[config.mk]
export PLATFORM = asap7
export DESIGN_NAME = rwl_driver_flat
export DESIGN_NICKNAME = d
export VERILOG_FILES = /design/src/rtl/rwl_pkg.sv /design/src/rtl/rwl_driver_if.sv /design/src/rtl/rwl_driver_slice_prio_enc.sv /design/src/rtl/rwl_driver.sv /design/src/flat_wrapper.sv
export SDC_FILE = /design/constraint.sdc
export NUM_CORES = 2
export LEC_CHECK = 0
export BUFFER_PORTS_ARGS = -buffer_cell BUFx3_ASAP7_75t_R
export CELL_PAD_IN_SITES_DETAIL_PLACEMENT = 1
export CELL_PAD_IN_SITES_GLOBAL_PLACEMENT = 2
export CORE_ASPECT_RATIO = 0.75
export CORE_MARGIN = 1
export CORE_UTILIZATION = 39
export CORNER = BC
export CTS_CLUSTER_SIZE = 40
export DETAILED_ROUTE_END_ITERATION = 10
export GPL_TIMING_DRIVEN = 0
export PLACE_DENSITY_LB_ADDON = 0.1
export SYNTH_ARGS = -nofsm -noshare
export SYNTH_HDL_FRONTEND = slang
export SYNTH_SLANG_ARGS = --single-unit
[constraint.sdc]
# times in ps, capacitances in fF
create_clock -name clk -period 3840 [get_ports clk]
set_input_delay 384 -clock clk [delete_from_list [all_inputs] [get_ports clk]]
set_output_delay 384 -clock clk [all_outputs]
set_load 1 [all_outputs]
[src/rtl/rwl_pkg.sv]
// rwl_pkg: shared types and constants for the read-wordline driver.
//   rwl_state_e     - driver FSM state (IDLE, DRIVE)
//   RWL_INPUT_WIDTH - default number of activation rows per vector
//   RWL_ACT_BITS    - default bits per activation
//   idx_w()         - width of the bit-index bus for a given activation width
package rwl_pkg;

    typedef enum logic [0:0] {
        IDLE  = 1'b0,
        DRIVE = 1'b1
    } rwl_state_e;

    localparam int RWL_INPUT_WIDTH = 144;
    localparam int RWL_ACT_BITS    = 8;

    // Never narrower than one bit, even for 1- or 2-bit activations.
    function automatic int idx_w(input int act_bits);
        return (act_bits > 2) ? $clog2(act_bits) : 1;
    endfunction

endpackage

[src/rtl/rwl_driver_if.sv]
// rwl_driver_if: vector-in / bit-slice-out bundle of the read-wordline driver.
//   in_valid, in_ready, in_act      - activation vector handshake
//   rwlb, bit_valid, bit_ready,
//   bit_idx, bit_last               - bit-slice beat stream toward local_mac
// master = the driver itself, slave = its environment (source + accumulator).
interface rwl_driver_if import rwl_pkg::*; #(
    parameter int INPUT_WIDTH = RWL_INPUT_WIDTH,
    parameter int ACT_BITS    = RWL_ACT_BITS
) ();
    localparam int IDX_W = idx_w(ACT_BITS);

    logic                            in_valid;
    logic                            in_ready;
    logic [INPUT_WIDTH*ACT_BITS-1:0] in_act;
    logic [INPUT_WIDTH-1:0]          rwlb;
    logic                            bit_valid;
    logic                            bit_ready;
    logic [IDX_W-1:0]                bit_idx;
    logic                            bit_last;

    modport master (
        input  in_valid, in_act, bit_ready,
        output in_ready, rwlb, bit_valid, bit_idx, bit_last
    );

    modport slave (
        output in_valid, in_act, bit_ready,
        input  in_ready, rwlb, bit_valid, bit_idx, bit_last
    );
endinterface

[src/rtl/rwl_driver_slice_prio_enc.sv]
// slice_prio_enc: highest-set-bit encoder over a bit-plane mask.
//   mask_i  - remaining bit-plane mask
//   idx_o   - index of the highest set bit (0 when mask is empty)
//   found_o - mask has at least one bit set
//   below_o - some bit below idx_o is also set (i.e. idx_o is not the last beat)
module slice_prio_enc import rwl_pkg::*; #(
    parameter int ACT_BITS = RWL_ACT_BITS,
    parameter int IDX_W    = idx_w(ACT_BITS)
) (
    input  logic [ACT_BITS-1:0] mask_i,
    output logic [IDX_W-1:0]    idx_o,
    output logic                found_o,
    output logic                below_o
);
    logic [ACT_BITS-1:0] low_mask;

    // Ascending scan: the last hit is the highest set bit.
    always_comb begin
        idx_o = '0;
        for (int k = 0; k < ACT_BITS; k++) begin
            if (mask_i[k]) begin
                idx_o = IDX_W'(k);
            end
        end
    end

    assign found_o  = |mask_i;
    assign low_mask = (ACT_BITS'(1) << idx_o) - ACT_BITS'(1);
    assign below_o  = |(mask_i & low_mask);

endmodule

[src/rtl/rwl_driver.sv]
// rwl_driver: replays one activation vector as MSB-first bit-slices on rwlb.
//   clk, rst  - clock and asynchronous active-high reset
//   bus       - rwl_driver_if.master: vector input handshake and slice beat output
// SKIP_ZERO=1 drops all-zero bit-planes; an all-zero vector still yields one
// empty beat (idx 0, last) so the accumulator sees the vector complete.
module rwl_driver import rwl_pkg::*; #(
    parameter int INPUT_WIDTH = RWL_INPUT_WIDTH,
    parameter int ACT_BITS    = RWL_ACT_BITS,
    parameter bit SKIP_ZERO   = 1'b1
) (
    input logic          clk,
    input logic          rst,
    rwl_driver_if.master bus
);
    localparam int IDX_W = idx_w(ACT_BITS);

    typedef logic [INPUT_WIDTH-1:0][ACT_BITS-1:0] vec_t;

    rwl_state_e             state_q, state_d;
    vec_t                   vbuf_q, vbuf_d;
    logic [ACT_BITS-1:0]    mask_q, mask_d;
    logic [INPUT_WIDTH-1:0] rwlb_q, rwlb_d;
    logic                   bit_valid_q, bit_valid_d;
    logic [IDX_W-1:0]       bit_idx_q, bit_idx_d;
    logic                   bit_last_q, bit_last_d;

    vec_t                   in_vec;
    vec_t                   src_vec;
    logic [ACT_BITS-1:0]    nz_mask;
    logic [ACT_BITS-1:0]    enc_mask;
    logic [IDX_W-1:0]       enc_idx;
    logic                   enc_found;
    logic                   enc_below;
    logic [INPUT_WIDTH-1:0] slice;
    logic                   hs;
    logic                   in_ready;
    logic                   load;
    logic                   advance;

    assign in_vec   = bus.in_act;
    assign hs       = bit_valid_q && bus.bit_ready;
    // Only combinational input-to-output path: bit_ready -> in_ready.
    assign in_ready = (state_q == IDLE) || (hs && bit_last_q);
    assign load     = in_ready && bus.in_valid;
    assign advance  = hs && !bit_last_q;

    for (genvar b = 0; b < ACT_BITS; b++) begin : g_nz
        logic [INPUT_WIDTH-1:0] col;
        for (genvar r = 0; r < INPUT_WIDTH; r++) begin : g_col
            assign col[r] = in_vec[r][b];
        end
        assign nz_mask[b] = SKIP_ZERO ? |col : 1'b1;
    end

    // On a load the first beat comes straight from the incoming vector so it
    // is visible the cycle after acceptance; otherwise from the held buffer.
    assign enc_mask = load ? nz_mask : mask_q;
    assign src_vec  = load ? in_vec  : vbuf_q;

    slice_prio_enc #(
        .ACT_BITS (ACT_BITS),
        .IDX_W    (IDX_W)
    ) u_enc (
        .mask_i  (enc_mask),
        .idx_o   (enc_idx),
        .found_o (enc_found),
        .below_o (enc_below)
    );

    for (genvar r = 0; r < INPUT_WIDTH; r++) begin : g_slice
        assign slice[r] = src_vec[r][enc_idx];
    end

    always_comb begin
        state_d     = state_q;
        vbuf_d      = vbuf_q;
        mask_d      = mask_q;
        rwlb_d      = rwlb_q;
        bit_valid_d = bit_valid_q;
        bit_idx_d   = bit_idx_q;
        bit_last_d  = bit_last_q;

        case (state_q)
            IDLE: begin
                if (load) begin
                    state_d = DRIVE;
                end
            end
            DRIVE: begin
                if (hs && bit_last_q && !load) begin
                    state_d     = IDLE;
                    bit_valid_d = 1'b0;
                    rwlb_d      = '0;
                    bit_idx_d   = '0;
                    bit_last_d  = 1'b0;
                end
            end
            default: state_d = IDLE;
        endcase

        if (load) begin
            vbuf_d = in_vec;
        end

        if (load || advance) begin
            rwlb_d      = enc_found ? slice : '0;
            bit_idx_d   = enc_idx;
            bit_last_d  = !enc_below;
            bit_valid_d = 1'b1;
            mask_d      = enc_mask & ~(ACT_BITS'(1) << enc_idx);
        end
    end

    always_ff @(posedge clk or posedge rst) begin
        if (rst) begin
            state_q     <= IDLE;
            vbuf_q      <= '0;
            mask_q      <= '0;
            rwlb_q      <= '0;
            bit_valid_q <= 1'b0;
            bit_idx_q   <= '0;
            bit_last_q  <= 1'b0;
        end else begin
            state_q     <= state_d;
            vbuf_q      <= vbuf_d;
            mask_q      <= mask_d;
            rwlb_q      <= rwlb_d;
            bit_valid_q <= bit_valid_d;
            bit_idx_q   <= bit_idx_d;
            bit_last_q  <= bit_last_d;
        end
    end

    assign bus.in_ready  = in_ready;
    assign bus.rwlb      = rwlb_q;
    assign bus.bit_valid = bit_valid_q;
    assign bus.bit_idx   = bit_idx_q;
    assign bus.bit_last  = bit_last_q;

endmodule
[src/flat_wrapper.sv]
// flat-port wrapper written by rule: the top's interface ports become plain ports
module rwl_driver_flat import rwl_pkg::*;
#(
    parameter int INPUT_WIDTH = RWL_INPUT_WIDTH,
    parameter int ACT_BITS    = RWL_ACT_BITS,
    parameter bit SKIP_ZERO   = 1'b1
)
  (clk, rst, bus_in_valid, bus_in_act, bus_bit_ready, bus_in_ready, bus_rwlb, bus_bit_valid, bus_bit_idx, bus_bit_last);
  rwl_driver_if #(.INPUT_WIDTH(INPUT_WIDTH), .ACT_BITS(ACT_BITS)) bus_i ();
  input logic clk;
  input logic rst;
  input wire logic [$bits(bus_i.in_valid)-1:0] bus_in_valid;
  input wire logic [$bits(bus_i.in_act)-1:0] bus_in_act;
  input wire logic [$bits(bus_i.bit_ready)-1:0] bus_bit_ready;
  output wire logic [$bits(bus_i.in_ready)-1:0] bus_in_ready;
  output wire logic [$bits(bus_i.rwlb)-1:0] bus_rwlb;
  output wire logic [$bits(bus_i.bit_valid)-1:0] bus_bit_valid;
  output wire logic [$bits(bus_i.bit_idx)-1:0] bus_bit_idx;
  output wire logic [$bits(bus_i.bit_last)-1:0] bus_bit_last;
  assign bus_i.in_valid = bus_in_valid;
  assign bus_i.in_act = bus_in_act;
  assign bus_i.bit_ready = bus_bit_ready;
  assign bus_in_ready = bus_i.in_ready;
  assign bus_rwlb = bus_i.rwlb;
  assign bus_bit_valid = bus_i.bit_valid;
  assign bus_bit_idx = bus_i.bit_idx;
  assign bus_bit_last = bus_i.bit_last;
  rwl_driver #(.INPUT_WIDTH(INPUT_WIDTH), .ACT_BITS(ACT_BITS), .SKIP_ZERO(SKIP_ZERO)) u_core (.clk(clk), .rst(rst), .bus(bus_i));
endmodule
Word-level counts from Yosys, hierarchy flattened
Cells that the tools add are included.
Widths: inputs -> output; s select.

word-level totals
  register bits after elaboration = 1,310
  bits in latches = 0
  bits in writable memories = 0
  memory bits (read-only) = 0
  bits of input ports = 1,156
  output and inout port bits = 150
  logic and storage cells = 491
  memories = 0

cells by class
  add/subtract/negate cells = 1
  multipliers = 0
  divide/modulo/power cells = 0
  order comparisons = 1
  equality and inequality tests = 0
  shift operators = 1
  muxes and demuxes = 311
  bitwise logic cells = 4
  reductions and logical operators = 23

operator list
  cell                 count
  $mux 1152            1
  $reduce_or 144->1    8
  $mux 144             4
  $bmux 1 s3           144
  $mux 1               151
  $mux 3               9
  $and 8x8->8          2
  $reduce_or 8->1      2
  $mux 8               1
  $not 8->8            1
  $shl 1x3->8 const A  1
  $sub 8x2->8 const B  1
  $logic_and 1x1->1    5
  $lt 3x4->1 const B   1
  $reduce_bool 2->1    2
  $logic_not 1->1      3
  $logic_or 1x1->1     2
  $pmux 1 s2           1
  $reduce_and 2->1     1
  $not 1->1            1

Depth between registers and ports, before layout
  depth after elaboration = 18
  gate-level depth with buffers = 14
  mapped depth without buffers = 10

Hierarchy
From an unflattened synthesis, not the netlist that was laid out.

unflattened totals
  cell total of the unflattened synthesis = 6,789
  area, all modules = 965.983 sq um

modules (own cells, without submodules)
  module          times used  cells each  area each (sq um)  sequential area each (sq um)
  rwl_driver      1           6,766       963.753            496.595
  slice_prio_enc  1           23          2.231              0.000

Worst setup path before layout
No wires, ideal clock.

  path type = input-to-output
  start = input port bus_bit_ready
  end = output port bus_in_ready
  arrival time = 404.9 ps
  data required time = 3,456.0 ps
  path slack = 3,051.1 ps
  stages = 1
  path buffers = 0
  cells stage by stage = AO31x2

between the ends
  word-level cells in the longest chain between the ends = 3

ends and longest elaborated chain
  what               RTL line            text
  start, declared    flat_wrapper.sv:14  input wire logic [$bits(bus_i.bit_ready)-1:0] bus_bit_ready;
  $logic_and 1x1->1  rwl_driver.sv:41    assign hs = bit_valid_q && bus.bit_ready;
  $logic_and 1x1->1  rwl_driver.sv:43    assign in_ready = (state_q == IDLE) || (hs && bit_last_q);
  $logic_or 1x1->1   rwl_driver.sv:43
  end, declared      flat_wrapper.sv:15  output wire logic [$bits(bus_i.in_ready)-1:0] bus_in_ready;

No other way between the ends.

Worst setup path after layout
Ends and elaborated chain as after synthesis.

==> metrics.txt <==
Finish-stage setup viols 0; DRT M2 WL 15,500 um; 1st-iter DRT viols 1,964; first-pass GRT wire length 58,600 um; drt wl/cell 4.47 um; Mean Syn Cell Area 0.146 sq um; run status finished clean; M4 WL 7090 um; worst slew pin tran 155 ps; Min Hold Slack 38.4 ps; Slew Viols, Final 0; Tmin final 838 ps; VDD IR max 0.621 mV; Final ANT Viol Nets 0; Max-Cap Viols 0; fraction of layout cells with a size suffix above 1 0.242; routability cong. 0.710; H-tree depth 3; CTS sink cnt 1,309; synthesis-stage register bit count 1,309; largest net degree at the start of global routing 59; CTS root buf BUFx16f; M3 Routed Length 19,600 um; post-CTS setup buffers 0; Post-CTS Resized 0; Crit path required time 3456 ps; crit-path cells BUFx3 > AO31x2 > BUFx3; Layout Nets 10,600; min-delay worst type flip-flop to flip-flop; critical path class input pin to primary output; gr ovfl total 0; Vias/cell 8.63; Placed Cells 9,891; row count 161; Area growth syn-to-layout 23.5%; final setup skew 11.2 ps; Reg clk slew, reported paths 16 ps; Critical R2R Launch u_core.bus.bit_last$_DFFE_PP0P_; Final Hold Vio Count 0; highest clock rate 1190 MHz; type of origin of the critical path input pin; WP buf/inv 2; Antenna Cells 0; slowest stage delay, CP 33 ps; initial core utilization 0.392; Top Ports 1,306; crit share post-route 0.218; worst skew pair latency 87 ps; number of port buffers 1,304; Worst setup startpoint bus_bit_ready; DRC 0; CP Data Arrival Time 454 ps; Final Non-Filler Cells 10,000; drt first pass iters 4; critical path endpoint category primary output; total CTS buffers 70; Synthesis Warnings 1; Slew Limit Headroom 0.516; Top Family by Delay on Critical Path buffers and inverters; Synth cell types 35; Die Span Y 45.6 um; Slowest-stage cell, CP AO31x2; RSZ-0062 raised after global routing no; LEAKAGE 669 nW; Die ar. 2740 sq um; CTS tree built; most used cell, CP BUFx3; die width 60.2 um; synthesized area 989 sq um; CP Max Fanout 6; hold path start u_core.mask_q[6]$_DFFE_PP0P_; Syn Inst Count 6,767; P per Cell Area 1010 nW/um^2; routed wire length 44,700 um; sequential cell area fraction in the yosys report 0.502; vias in the first global route 74,000; total number of vias 86,400; Clock Path Buffers 3; # hold bufs at CTS 0; core area 2530 sq um; all-layer global routing usage 0.187; DP HPWL 37,000 um
cell usage after synthesis (all sizes together):
library cell,n,area share
INV,445,0.020
TIEHI,1,0.000044
OR5,112,0.013
AND2,6,0.00053
NAND2,10,0.00094
AO22,150,0.020
MAJ,1,0.00013
AO21,1305,0.12
OAI21,7,0.00083
DFFASRHQN,1309,0.50
OR2,288,0.025
AOI22,2,0.00029
AO221,1,0.00016
AO32,145,0.017
OAI22,3,0.00044
OR3,10,0.00088
AOI21,149,0.018
OA211,3,0.00035
AOI221,144,0.030
AO211,1,0.00024
NOR3,1,0.00016
BUF,544,0.042
OA22,1,0.00015
NOR2,1471,0.13
AO31,1,0.00024
OA21,4,0.00041
AND3,291,0.026
AND4,11,0.0011
OR4,351,0.036
per-stage QoR:
step           utilization  setup TNS, ps  setup WS [ps]  power (mW)  instance area, sq um
2_1_floorplan            -              0            918       0.714                  1050
3_3_place_gp         0.465         -32860           -164       0.877                  1170
3_5_place_dp         0.469              0           2984       0.756                  1180
4_1_cts              0.484              0           3003        1.23                  1220
5_1_grt              0.484              0           3002        1.26                  1220
6_report             0.484              0           3002        1.23                  1220
layer usage:
layer	GRT usage	up-vias	share of wire
M1	-	27500	-
M2	0.418	49600	0.35
M3	0.344	7965	0.44
M4	0.106	1306	0.16
M5	0.0642	20	0.057
M6	0	8	0.00022
M7	0.00162	-	0.0011
final timing paths:
kind / cells after the start / to / slack (ps)
worst max register to register: 14 / u_core.bus.rwlb[28]$_DFFE_PP0P_ / 3333
worst min-delay path: 1 / u_core.mask_q[6]$_DFFE_PP0P_ / 38
worst min register to register: 1 / u_core.mask_q[6]$_DFFE_PP0P_ / 38
max in group asynchronous: 8 / u_core.vbuf_q[256]$_DFF_PP0_ / 3196
worst max-delay path: 3 / bus_in_ready / 3002
min in group asynchronous: 2 / u_core.vbuf_q[613]$_DFF_PP0_ / 312
registers in the layout (all words and copies together), names as in the netlist:
name                  count
u_core.bus.bit_valid      1
u_core.bus.bit_idx        3
u_core.bus.rwlb         144
u_core.state_q            1
u_core.vbuf_q          1152
u_core.bus.bit_last       1
u_core.mask_q             7
area by class of cell:
cell class,count,area (sq um)
plain buffers,544,41.1
clock buffers,108,37.2
clock inverters,15,1.27
fillers,16600,1300
inverters,445,19.5
multi-input cells,4468,433
flip-flops and latches,1309,496
well taps,485,14.1
tie cells,1309,57.3
repair buffers,1331,123
placed cells by master (no fill, tap or decap), types with 72 or more instances in the layout:
master,instances
NOR2x1,1471
BUFx3,1310
DFFASRHQNx1,1309
TIEHIx1,1309
AO21x1,1305
BUFx2,519
INVx1,444
OR4x1,351
AND3x1,291
OR2x2,288
AO22x1,150
AOI21x1,149
AO32x1,145
AOI221x1,144
OR5x1,112
BUFx24,72
kinds of logic (layout without fill, tap and decap cells):
group,after synthesis,count (layout),synth area share
flops,1309,1309,0.502
simple gates,2551,2551,0.234
compound gates,1916,1916,0.203
fa+ha+maj,1,1,0.000133
buf+inv,989,2443,0.0612
other cells,1,1309,0.0000442
power by group:
part | internal (mW) | switching (mW) | leakage [nW]
logic | 0.109 | 0.176 | 462
clock network | 0.290 | 0.193 | 38.8
registers | 0.460 | 0.00512 | 168
(Power assumes the default switching activity.)
